$ cat src/rtl/hsid_pixel_scheduler_pkg.sv
// Shared types and width constants for the HSI pixel scheduler.
// The watchdog build option is HSID_SCHED_TIMEOUT_EN.
package hsid_pixel_scheduler_pkg;

    localparam int HSID_HSP_LIBRARY_WIDTH       = 10;
    localparam int HSID_HSP_BANDS_WIDTH         = 6;
    localparam int HSID_MSE_WIDTH               = 24;
    localparam int HSID_SCHED_PIXEL_COUNT_WIDTH = 16;
    localparam int HSID_SCHED_TIMEOUT_WIDTH     = 20;

    typedef enum logic [2:0] {
        S_IDLE,
        S_LAUNCH,
        S_RUN,
        S_RESULT,
        S_FINISH
    } hsid_sched_state_t;

endpackage

$ cat src/rtl/hsid_pixel_scheduler_if.sv
// Job command, core control and per-pixel result bundle of the scheduler.
// slave = scheduler side, master = register file / core / result sink side.
interface hsid_pixel_scheduler_if
    import hsid_pixel_scheduler_pkg::*;
#(
    parameter int HLW  = HSID_HSP_LIBRARY_WIDTH,
    parameter int HBW  = HSID_HSP_BANDS_WIDTH - 1,
    parameter int MSEW = HSID_MSE_WIDTH,
    parameter int PCW  = HSID_SCHED_PIXEL_COUNT_WIDTH
) ();

    logic            cfg_valid;
    logic            cfg_ready;
    logic [PCW-1:0]  cfg_pixel_count;
    logic [HLW-1:0]  cfg_library_size;
    logic [HBW-1:0]  cfg_band_threshold;
    logic            abort;

    logic            main_start;
    logic [HLW-1:0]  main_library_size;
    logic [HBW-1:0]  main_band_threshold;
    logic            main_idle;
    logic            main_done;
    logic [HLW-1:0]  main_min_ref;
    logic [MSEW-1:0] main_min_mse;

    logic            res_valid;
    logic            res_ready;
    logic [PCW-1:0]  res_pixel_idx;
    logic [HLW-1:0]  res_min_ref;
    logic [MSEW-1:0] res_min_mse;

    logic            busy;
    logic            job_done;
    logic            job_aborted;
    logic            job_error;

    modport slave (
        input  cfg_valid, cfg_pixel_count, cfg_library_size,
        input  cfg_band_threshold, abort,
        input  main_idle, main_done, main_min_ref, main_min_mse,
        input  res_ready,
        output cfg_ready, main_start, main_library_size,
        output main_band_threshold,
        output res_valid, res_pixel_idx, res_min_ref, res_min_mse,
        output busy, job_done, job_aborted, job_error
    );

    modport master (
        output cfg_valid, cfg_pixel_count, cfg_library_size,
        output cfg_band_threshold, abort,
        output main_idle, main_done, main_min_ref, main_min_mse,
        output res_ready,
        input  cfg_ready, main_start, main_library_size,
        input  main_band_threshold,
        input  res_valid, res_pixel_idx, res_min_ref, res_min_mse,
        input  busy, job_done, job_aborted, job_error
    );

endinterface

$ cat src/rtl/hsid_pixel_scheduler_watchdog.sv
// Core-run watchdog; used only when HSID_SCHED_TIMEOUT_EN is defined.
// Flags the enabled cycle in which the run count reaches 2^WIDTH-1.
module hsid_watchdog #(
    parameter int WIDTH = 20
) (
    input  logic clk,
    input  logic rst_n,
    input  logic clear_i,
    input  logic enable_i,
    output logic expired_o
);

    localparam logic [WIDTH-1:0] LAST = {{(WIDTH-1){1'b1}}, 1'b0};

    logic [WIDTH-1:0] cnt_q, cnt_d;

    always_comb begin
        cnt_d = cnt_q;
        if (clear_i) begin
            cnt_d = '0;
        end else if (enable_i && (cnt_q != '1)) begin
            cnt_d = cnt_q + WIDTH'(1);
        end
    end

    always_ff @(posedge clk or negedge rst_n) begin
        if (!rst_n) begin
            cnt_q <= '0;
        end else begin
            cnt_q <= cnt_d;
        end
    end

    assign expired_o = enable_i && (cnt_q == LAST);

endmodule

$ cat src/rtl/hsid_pixel_scheduler.sv
// Job-level sequencer for hsid_main: one core run and one result per pixel.
// Define HSID_SCHED_TIMEOUT_EN to add a watchdog on each core run.
module hsid_pixel_scheduler
    import hsid_pixel_scheduler_pkg::*;
#(
    parameter int HSP_LIBRARY_WIDTH   = HSID_HSP_LIBRARY_WIDTH,
    parameter int HSP_BAND_PACK_WIDTH = HSID_HSP_BANDS_WIDTH - 1,
    parameter int MSE_WIDTH           = HSID_MSE_WIDTH,
    parameter int PIXEL_COUNT_WIDTH   = HSID_SCHED_PIXEL_COUNT_WIDTH,
    parameter int TIMEOUT_WIDTH       = HSID_SCHED_TIMEOUT_WIDTH
) (
    input logic                   clk,
    input logic                   rst_n,
    hsid_pixel_scheduler_if.slave bus
);

    localparam int PCW = PIXEL_COUNT_WIDTH;

    hsid_sched_state_t state_q, state_d;

    logic [PCW-1:0]                 count_q, count_d;
    logic [PCW-1:0]                 idx_q, idx_d;
    logic [HSP_LIBRARY_WIDTH-1:0]   lib_q, lib_d;
    logic [HSP_BAND_PACK_WIDTH-1:0] thr_q, thr_d;
    logic [HSP_LIBRARY_WIDTH-1:0]   ref_q, ref_d;
    logic [MSE_WIDTH-1:0]           mse_q, mse_d;
    logic                           aborted_q, aborted_d;
    logic                           start_q, start_d;
    logic                           done_q;
    logic                           accept;
    logic                           timeout;

    assign accept = (state_q == S_IDLE) && bus.cfg_valid;

`ifdef HSID_SCHED_TIMEOUT_EN
    logic wd_expired;
    logic error_q;

    hsid_watchdog #(
        .WIDTH(TIMEOUT_WIDTH)
    ) u_watchdog (
        .clk      (clk),
        .rst_n    (rst_n),
        .clear_i  (start_d),
        .enable_i (state_q == S_RUN),
        .expired_o(wd_expired)
    );

    // A done arriving in the expiry cycle still wins over the watchdog.
    assign timeout = (state_q == S_RUN) && !bus.main_done && wd_expired;

    always_ff @(posedge clk or negedge rst_n) begin
        if (!rst_n) begin
            error_q <= 1'b0;
        end else if (accept) begin
            error_q <= 1'b0;
        end else if (timeout) begin
            error_q <= 1'b1;
        end
    end

    assign bus.job_error = error_q;
`else
    assign timeout       = 1'b0;
    assign bus.job_error = 1'b0;
`endif

    always_comb begin
        state_d   = state_q;
        count_d   = count_q;
        idx_d     = idx_q;
        lib_d     = lib_q;
        thr_d     = thr_q;
        ref_d     = ref_q;
        mse_d     = mse_q;
        aborted_d = aborted_q;
        start_d   = 1'b0;
        unique case (state_q)
            S_IDLE: begin
                if (bus.cfg_valid) begin
                    count_d   = bus.cfg_pixel_count;
                    lib_d     = bus.cfg_library_size;
                    thr_d     = bus.cfg_band_threshold;
                    idx_d     = '0;
                    aborted_d = 1'b0;
                    state_d   = (bus.cfg_pixel_count == '0) ? S_FINISH : S_LAUNCH;
                end
            end
            S_LAUNCH: begin
                if (bus.abort) begin
                    aborted_d = 1'b1;
                    state_d   = S_FINISH;
                end else if (bus.main_idle) begin
                    start_d = 1'b1;
                    state_d = S_RUN;
                end
            end
            S_RUN: begin
                // The core cannot be cancelled: remember the abort, drain the run.
                if (bus.abort) begin
                    aborted_d = 1'b1;
                end
                if (bus.main_done) begin
                    if (bus.abort || aborted_q) begin
                        state_d = S_FINISH;
                    end else begin
                        ref_d   = bus.main_min_ref;
                        mse_d   = bus.main_min_mse;
                        state_d = S_RESULT;
                    end
                end else if (timeout) begin
                    state_d = S_FINISH;
                end
            end
            S_RESULT: begin
                if (bus.abort) begin
                    aborted_d = 1'b1;
                    state_d   = S_FINISH;
                end else if (bus.res_ready) begin
                    if (idx_q == count_q - PCW'(1)) begin
                        state_d = S_FINISH;
                    end else begin
                        idx_d   = idx_q + PCW'(1);
                        state_d = S_LAUNCH;
                    end
                end
            end
            S_FINISH: begin
                state_d = S_IDLE;
            end
            default: begin
                state_d = S_IDLE;
            end
        endcase
    end

    always_ff @(posedge clk or negedge rst_n) begin
        if (!rst_n) begin
            state_q   <= S_IDLE;
            count_q   <= '0;
            idx_q     <= '0;
            lib_q     <= '0;
            thr_q     <= '0;
            ref_q     <= '0;
            mse_q     <= '0;
            aborted_q <= 1'b0;
            start_q   <= 1'b0;
            done_q    <= 1'b0;
        end else begin
            state_q   <= state_d;
            count_q   <= count_d;
            idx_q     <= idx_d;
            lib_q     <= lib_d;
            thr_q     <= thr_d;
            ref_q     <= ref_d;
            mse_q     <= mse_d;
            aborted_q <= aborted_d;
            start_q   <= start_d;
            done_q    <= (state_q == S_FINISH);
        end
    end

    assign bus.cfg_ready           = (state_q == S_IDLE);
    assign bus.main_start          = start_q;
    assign bus.main_library_size   = lib_q;
    assign bus.main_band_threshold = thr_q;
    // An abort in the result cycle drops the pending result, no handshake.
    assign bus.res_valid           = (state_q == S_RESULT) && !bus.abort;
    assign bus.res_pixel_idx       = idx_q;
    assign bus.res_min_ref         = ref_q;
    assign bus.res_min_mse         = mse_q;
    assign bus.busy                = (state_q != S_IDLE);
    assign bus.job_done            = done_q;
    assign bus.job_aborted         = aborted_q;

endmodule
$ cat src/flat_wrapper.sv
// flat-port wrapper written by rule: the top's interface ports become plain ports
module hsid_pixel_scheduler_flat import hsid_pixel_scheduler_pkg::*;
#(
    parameter int HSP_LIBRARY_WIDTH   = HSID_HSP_LIBRARY_WIDTH,
    parameter int HSP_BAND_PACK_WIDTH = HSID_HSP_BANDS_WIDTH - 1,
    parameter int MSE_WIDTH           = HSID_MSE_WIDTH,
    parameter int PIXEL_COUNT_WIDTH   = HSID_SCHED_PIXEL_COUNT_WIDTH,
    parameter int TIMEOUT_WIDTH       = HSID_SCHED_TIMEOUT_WIDTH
)
  (clk, rst_n, bus_cfg_valid, bus_cfg_pixel_count, bus_cfg_library_size, bus_cfg_band_threshold, bus_abort, bus_main_idle, bus_main_done, bus_main_min_ref, bus_main_min_mse, bus_res_ready, bus_cfg_ready, bus_main_start, bus_main_library_size, bus_main_band_threshold, bus_res_valid, bus_res_pixel_idx, bus_res_min_ref, bus_res_min_mse, bus_busy, bus_job_done, bus_job_aborted, bus_job_error);
  hsid_pixel_scheduler_if bus_i ();
  input logic clk;
  input logic rst_n;
  input wire logic [$bits(bus_i.cfg_valid)-1:0] bus_cfg_valid;
  input wire logic [$bits(bus_i.cfg_pixel_count)-1:0] bus_cfg_pixel_count;
  input wire logic [$bits(bus_i.cfg_library_size)-1:0] bus_cfg_library_size;
  input wire logic [$bits(bus_i.cfg_band_threshold)-1:0] bus_cfg_band_threshold;
  input wire logic [$bits(bus_i.abort)-1:0] bus_abort;
  input wire logic [$bits(bus_i.main_idle)-1:0] bus_main_idle;
  input wire logic [$bits(bus_i.main_done)-1:0] bus_main_done;
  input wire logic [$bits(bus_i.main_min_ref)-1:0] bus_main_min_ref;
  input wire logic [$bits(bus_i.main_min_mse)-1:0] bus_main_min_mse;
  input wire logic [$bits(bus_i.res_ready)-1:0] bus_res_ready;
  output wire logic [$bits(bus_i.cfg_ready)-1:0] bus_cfg_ready;
  output wire logic [$bits(bus_i.main_start)-1:0] bus_main_start;
  output wire logic [$bits(bus_i.main_library_size)-1:0] bus_main_library_size;
  output wire logic [$bits(bus_i.main_band_threshold)-1:0] bus_main_band_threshold;
  output wire logic [$bits(bus_i.res_valid)-1:0] bus_res_valid;
  output wire logic [$bits(bus_i.res_pixel_idx)-1:0] bus_res_pixel_idx;
  output wire logic [$bits(bus_i.res_min_ref)-1:0] bus_res_min_ref;
  output wire logic [$bits(bus_i.res_min_mse)-1:0] bus_res_min_mse;
  output wire logic [$bits(bus_i.busy)-1:0] bus_busy;
  output wire logic [$bits(bus_i.job_done)-1:0] bus_job_done;
  output wire logic [$bits(bus_i.job_aborted)-1:0] bus_job_aborted;
  output wire logic [$bits(bus_i.job_error)-1:0] bus_job_error;
  assign bus_i.cfg_valid = bus_cfg_valid;
  assign bus_i.cfg_pixel_count = bus_cfg_pixel_count;
  assign bus_i.cfg_library_size = bus_cfg_library_size;
  assign bus_i.cfg_band_threshold = bus_cfg_band_threshold;
  assign bus_i.abort = bus_abort;
  assign bus_i.main_idle = bus_main_idle;
  assign bus_i.main_done = bus_main_done;
  assign bus_i.main_min_ref = bus_main_min_ref;
  assign bus_i.main_min_mse = bus_main_min_mse;
  assign bus_i.res_ready = bus_res_ready;
  assign bus_cfg_ready = bus_i.cfg_ready;
  assign bus_main_start = bus_i.main_start;
  assign bus_main_library_size = bus_i.main_library_size;
  assign bus_main_band_threshold = bus_i.main_band_threshold;
  assign bus_res_valid = bus_i.res_valid;
  assign bus_res_pixel_idx = bus_i.res_pixel_idx;
  assign bus_res_min_ref = bus_i.res_min_ref;
  assign bus_res_min_mse = bus_i.res_min_mse;
  assign bus_busy = bus_i.busy;
  assign bus_job_done = bus_i.job_done;
  assign bus_job_aborted = bus_i.job_aborted;
  assign bus_job_error = bus_i.job_error;
  hsid_pixel_scheduler #(.HSP_LIBRARY_WIDTH(HSP_LIBRARY_WIDTH), .HSP_BAND_PACK_WIDTH(HSP_BAND_PACK_WIDTH), .MSE_WIDTH(MSE_WIDTH), .PIXEL_COUNT_WIDTH(PIXEL_COUNT_WIDTH), .TIMEOUT_WIDTH(TIMEOUT_WIDTH)) u_core (.clk(clk), .rst_n(rst_n), .bus(bus_i));
endmodule
$ cat config.mk
export PLATFORM = ihp-sg13g2
export DESIGN_NAME = hsid_pixel_scheduler_flat
export DESIGN_NICKNAME = d
export VERILOG_FILES = /design/src/rtl/hsid_pixel_scheduler_pkg.sv /design/src/rtl/hsid_pixel_scheduler_if.sv /design/src/rtl/hsid_pixel_scheduler_watchdog.sv /design/src/rtl/hsid_pixel_scheduler.sv /design/src/flat_wrapper.sv
export SDC_FILE = /design/constraint.sdc
export NUM_CORES = 1
export LEC_CHECK = 0
export BUFFER_PORTS_ARGS = -buffer_cell sg13g2_buf_2
export CAP_MARGIN = 25
export CORE_MARGIN = 20
export CORE_UTILIZATION = 41
export DETAILED_ROUTE_END_ITERATION = 7
export GPL_ROUTABILITY_DRIVEN = 0
export HOLD_SLACK_MARGIN = 0.15
export PLACE_DENSITY = 0.72
export SLEW_MARGIN = 5
export SYNTH_ARGS = -nofsm -noshare
export SYNTH_HDL_FRONTEND = slang
export SYNTH_HIERARCHICAL = 1
export SYNTH_SLANG_ARGS = --single-unit
export TNS_END_PERCENT = 20
$ cat constraint.sdc
create_clock -name clk -period 2.86 [get_ports clk]
set_clock_uncertainty 0.05 [all_clocks]
set_input_delay 0.572 -clock clk [delete_from_list [all_inputs] [get_ports clk]]
set_output_delay 0.572 -clock clk [all_outputs]
set_load 0.02 [all_outputs]
==> results.json, run 1 <==
{
  "status": "finished with violations",
  "failed_checks": "max-fanout violations",
  "nets": 613,
  "tightest_slew_ps": 351,
  "routedWlPerCell_microns": 30.2,
  "cts_tree": "done",
  "core.rowCount": 35,
  "insertion_delay_ps": 340,
  "hold_buffers": 0,
  "cap_violations": 0,
  "die_area_sq_um": 30900,
  "synth-seq-cells": 87,
  "taps": 0,
  "p_leak_nw": 599,
  "worst-path-max-fanout": 8,
  "first_pass_iters": 4,
  "rsz0062_at_grt": "no",
  "path_class": "register to register",
  "setup.worst_path.end_class": "register",
  "hp-class": "register to register",
  "regArea_sq_um": 4260,
  "portBuffers": 142,
  "drv_fanout": 1,
  "avgSynthCellArea_sq_um": 20.8,
  "start_util_pct": 42.1,
  "core_sq_um": 17900,
  "worst_slew_margin_rel_pct": 86.0,
  "yosys_warnings": 4,
  "clkTransAtPathRegs_ps": 40,
  "cts_setup_buffers": 0,
  "slew_violations": 0,
  "nFillCells": 957,
  "num_vias": 3323,
  "synthDistinctLibCells": 29,
  "drive_gt1_share_pct": 29.7,
  "period_needed_ps": 2150,
  "cts_inserted_buffers": 17,
  "grtUsageTotal_pct": 7.22,
  "netlist_instances": 363,
  "grt_max_degree": 17,
  "clock-sinks": 87,
  "ir_worst_vdd_mv": 5.33,
  "cp.required_ps": 3020,
  "die_w_microns": 176,
  "pwr_density_cell_nw_per_um2": 439,
  "htree_num_levels": 4,
  "route.detailed.drc": 0,
  "wl_microns": 16500,
  "multi_input_area_sq_um": 3110,
  "synth_seq_area_share_pct": 56.5,
  "cp.arrival_ps": 2310,
  "gr-total-overflow": 0,
  "die_h_microns": 176,
  "max_freq_mhz": 466,
  "ios": 144,
  "mostFrequentLayoutCells": "buf_2, dfrbpq_1, mux2_1",
  "grt_first_pass_wirelength_microns": 24900,
  "antenna_found_initial": 0,
  "syn_area_sq_um": 7540,
  "dpl.hpwl_microns": 13400,
  "setup_violations": 0,
  "grt_pass1_vias": 3426,
  "diodes": 0,
  "hold_viol": 0,
  "cts_resized": 0,
  "viasPerCell": 6.06,
  "startpoint_type": "register",
  "fin_tns_setup_ps": 0,
  "final_common_cell": "buf_2",
  "clk_path_buf_depth": 2,
  "cts-root-buf": "buf_4",
  "final.period_utilization_pct": 75.1,
  "final_core_util_pct": 52.4,
  "syn2layout_area_growth_pct": 24.5,
  "ant_nets": 0,
  "drt_first_iter_violations": 95,
  "synth_nets": 435
}
-- sequential cells by signal, summed over array words and instances, names as in the netlist, 3 cells and up --
name,flops
u_core/state_q,3
u_core/count_q,16
u_core/bus.main_library_size,10
u_core/bus.main_band_threshold,5
u_core/bus.res_pixel_idx,16
u_core/bus.res_min_mse,24
u_core/bus.res_min_ref,10
-- cell type report --
type	count	share of cell area, %
clock inverter	9	0.522
tie	1	0.0773
clock buffer	17	4.17
inverter	9	0.522
timing repair buffer	174	16.2
sequential	87	45.4
multi-input combinational	251	33.1
-- power by group --
| group | switching, W | total, W | internal (W) |
|---|---|---|---|
| clock network | 0.000320 | 0.000751 | 0.000431 |
| logic | 0.000520 | 0.00104 | 0.000521 |
| registers | 0.000178 | 0.00233 | 0.00215 |
| total | 0.00102 | 0.00413 | 0.00311 |
-- synthesized netlist by cell type --
| master | count | area, sq um |
|---|---|---|
| xor2_1 | 4 | 58.1 |
| nor2_1 | 23 | 167 |
| and3_1 | 2 | 25.4 |
| nor3_1 | 8 | 72.6 |
| or2_1 | 2 | 18.1 |
| a21oi_1 | 10 | 90.7 |
| nor4_2 | 1 | 21.8 |
| a21oi_2 | 1 | 14.5 |
| tielo | 1 | 7.26 |
| o21ai_1 | 11 | 99.8 |
| buf_2 | 1 | 9.07 |
| dfrbpq_1 | 87 | 4260 |
| xnor2_1 | 10 | 145 |
| nor3_2 | 1 | 16.3 |
| nand3b_1 | 1 | 12.7 |
| nand3_1 | 15 | 136 |
| nand4_1 | 10 | 109 |
| buf_1 | 13 | 94.3 |
| buf_4 | 1 | 14.5 |
| a22oi_1 | 1 | 10.8 |
| mux2_1 | 80 | 1450 |
| nand2b_1 | 18 | 163 |
| inv_1 | 9 | 49.0 |
| nand2_1 | 18 | 131 |
| a221oi_1 | 4 | 58.1 |
| nor2b_1 | 7 | 63.5 |
| and4_1 | 2 | 29.0 |
| and2_1 | 14 | 127 |
| nor4_1 | 8 | 87.1 |
-- stage by stage --
stage	hold slack (ps)	cell area (sq um)	setup WS [ps]	std cells	total power (W)
3_3_place_gp	259	8950	778	522	0.00336
2_1_floorplan	237	7540	1150	363	0.00298
3_5_place_dp	260	8950	704	522	0.00339
6_report	266	9390	712	548	0.00413
5_1_grt	280	9390	489	548	0.00430
4_1_cts	271	9390	693	548	0.00415
-- critical path: stages (launching register included) --
cell and delay [ps]:
dfrbpq_1 220, nor4_2 260, nand4_1 300, nor3_2 130, o21ai_1 80, a221oi_1 330
a21oi_2 210, buf_1 190, nand3_1 90, mux2_1 160
-- worst paths after layout --
check	startpoint	endpoint	slack (ps)	cells after the start
setup / recovery	u_core/count_q[1]$_DFFE_PN0P_	u_core/bus.res_pixel_idx[2]$_DFFE_PN0P_	710	9
min in group asynchronous	rst_n	u_core/bus.res_pixel_idx[10]$_DFFE_PN0P_	420	1
hold reg to reg	u_core/bus.main_library_size[1]$_DFFE_PN0P_	u_core/bus.main_library_size[1]$_DFFE_PN0P_	270	1
max in group asynchronous	rst_n	u_core/bus.res_min_ref[2]$_DFFE_PN0P_	1650	4
setup reg to reg	u_core/count_q[1]$_DFFE_PN0P_	u_core/bus.res_pixel_idx[2]$_DFFE_PN0P_	710	9
hold / removal	u_core/bus.main_library_size[1]$_DFFE_PN0P_	u_core/bus.main_library_size[1]$_DFFE_PN0P_	270	1
-- routing by layer --
layer / up-vias / GRT usage [%] / wire length [microns]
Metal1: 1712 / - / -
Metal2: 1549 / 16.4 / 7820
Metal3: 62 / 12.8 / 8420
Metal4: 0 / 0 / 306
Metal5: - / 0 / 0
-- cell families (layout without fill, tap and decap cells) --
family,after synthesis,count (layout),synth area share (%)
other,1,1,0.0962
AOI/OAI and AO/OA,27,27,3.63
DFF,87,87,56.5
and+or+nand+nor,130,130,15.6
muxes,80,80,19.2
buffers and inverters,24,209,2.21
xor gates and xnor gates,14,14,2.69
Power figures use the tool's default switching activity.
==> run 2: changes to the inputs <==
Clock period 2.86 ns to 2.2 ns, I/O delays scaled along.
==> run 2 against run 1 <==
Compared with the run above: the run still ends with max-fanout violations unresolved; worst hold slack worse by 22 ps; cell count up 0.73%; sequential power up 30%; combinational power up 33%; wire length up 3.3%; critical path depth up 1; total power up 31%; design area up 0.41%; non-clock buffer count up 4; die area unchanged; register-to-register slack worse by 570 ps; critical path type unchanged; highest routed layer unchanged.
==> results.json, run 2 (synthesis gave the netlist of run 1 again) <==
{
  "status": "finished with violations",
  "failed_checks": "max-fanout violations",
  "core_sq_um": 17900,
  "grt_max_degree": 17,
  "portBuffers": 142,
  "largest_register_ffs": 24,
  "die_h_microns": 176,
  "crit_family": "compound AO/OA/AOI/OAI gates",
  "grt_pass1_vias": 3568,
  "routedWlPerCell_microns": 30.9,
  "final_common_cell": "buf_2",
  "power_w": 0.00538,
  "grtUsageTotal_pct": 7.52,
  "ir_worst_vdd_mv": 12.8,
  "path_class": "register to register",
  "hp-class": "primary input to register",
  "cts-root-buf": "buf_4",
  "clkTransAtPathRegs_ps": 40,
  "setup.worst_path.end_class": "register",
  "drt_first_iter_violations": 136,
  "num_vias": 3308,
  "gr-total-overflow": 0,
  "taps": 0,
  "die_area_sq_um": 30900,
  "path_buf_inv": 2,
  "rsz0062_at_grt": "no",
  "clock-sinks": 87,
  "start_util_pct": 42.1,
  "nets": 617,
  "final.period_utilization_pct": 93.6,
  "ant_nets": 0,
  "wl_microns": 17100,
  "max_stage_delay_ps": 300,
  "cp.required_ps": 2360,
  "viasPerCell": 5.99,
  "slew_violations": 0,
  "crit_chain": "nor4_2 -> nand4_1 -> buf_2 -> nor3_2 -> o21ai_1 -> a221oi_1 -> a21oi_2 -> buf_1 -> a221oi_1 -> nand2b_1",
  "dpl.hpwl_microns": 13800,
  "cts_inserted_buffers": 17,
  "hold_slack_ps": 244,
  "tightest_slew_ps": 313,
  "first_pass_iters": 4,
  "max_freq_mhz": 486,
  "startpoint_type": "register",
  "setup_violations": 0,
  "fin_tns_setup_ps": 0,
  "worst-path-max-fanout": 8,
  "syn2layout_area_growth_pct": 25.0,
  "period_needed_ps": 2060,
  "worst_slew_margin_rel_pct": 87.5,
  "grt_first_pass_wirelength_microns": 25900,
  "cpMostUsedCell": "a221oi_1",
  "mostFrequentLayoutCells": "buf_2, dfrbpq_1, mux2_1",
  "core.rowCount": 35,
  "hold_buffers": 0,
  "drv_fanout": 1,
  "clk_path_buf_depth": 2,
  "slowest_stage": "a221oi_1",
  "pwr_density_cell_nw_per_um2": 571,
  "htree_num_levels": 4,
  "insertion_delay_ps": 340,
  "drive_gt1_share_pct": 29.9,
  "diodes": 0,
  "die_w_microns": 176,
  "route.detailed.drc": 0,
  "antenna_found_initial": 0,
  "ios": 144,
  "cap_violations": 0,
  "cts_tree": "done",
  "hold_viol": 0,
  "cp.arrival_ps": 2220,
  "p_leak_nw": 595
}
## run 2: cell types whose count changed in the layout (fill, tap and decap cells not counted)
cell / before / now
buf_1: 31 / 33
buf_2: 143 / 144
buf_4: 1 / 2
## run 2: per-stage QoR
stage	setup WS, ps	instance area, sq um	std cells	utilization [%]
final	141	9430	552	52.6
after global routing	11.0	9430	552	52.6
after CTS	114	9420	551	52.6
after detailed placement	135	8980	525	50.1
after global placement	278	8980	525	50.1
after floorplan	488	7540	363	-
## run 2: final timing paths
kind	startpoint	endpoint	slack, ps	depth (start not counted)
max	u_core/count_q[1]$_DFFE_PN0P_	u_core/bus.res_pixel_idx[5]$_DFFE_PN0P_	140	10
min	bus_main_min_mse[10]	u_core/bus.res_min_mse[10]$_DFFE_PN0P_	240	2
max reg2reg	u_core/count_q[1]$_DFFE_PN0P_	u_core/bus.res_pixel_idx[5]$_DFFE_PN0P_	140	10
min reg2reg	u_core/state_q[2]$_DFFE_PN0P_	u_core/bus.job_done$_DFF_PN0_	260	1
max in group asynchronous	rst_n	u_core/bus.res_min_ref[2]$_DFFE_PN0P_	1250	3
min in group asynchronous	rst_n	u_core/bus.main_band_threshold[1]$_DFFE_PN0P_	300	1
## run 2: cell type report
class	count	area [sq um]
tie	1	7.26
timing repair buffer	178	1560
clock buffer	17	392
fill	973	8480
sequential	87	4260
multi-input combinational	251	3110
clock inverter	9	49.0
inverter	9	49.0
## run 2: what timing repair did
action,in CTS,in global routing
setup endpoints to repair,0,8
resized for setup,0,0
setup buffers,0,1
## run 2: power by group
| group | total (W) | internal [W] | switching (W) |
|---|---|---|---|
| registers | 0.00302 | 0.00280 | 0.000222 |
| logic | 0.00138 | 0.000684 | 0.000694 |
| clock network | 0.000982 | 0.000561 | 0.000420 |
## run 2: routing by layer
metal / global-route usage, % / share of wire [%] / vias to the layer above / wire length (microns)
Metal5: 0 / 0 / - / 0
Metal4: 0.0736 / 1.3 / 0 / 223
Metal3: 13.2 / 50 / 36 / 8610
Metal2: 17.3 / 48 / 1543 / 8250
Metal1: - / - / 1729 / -
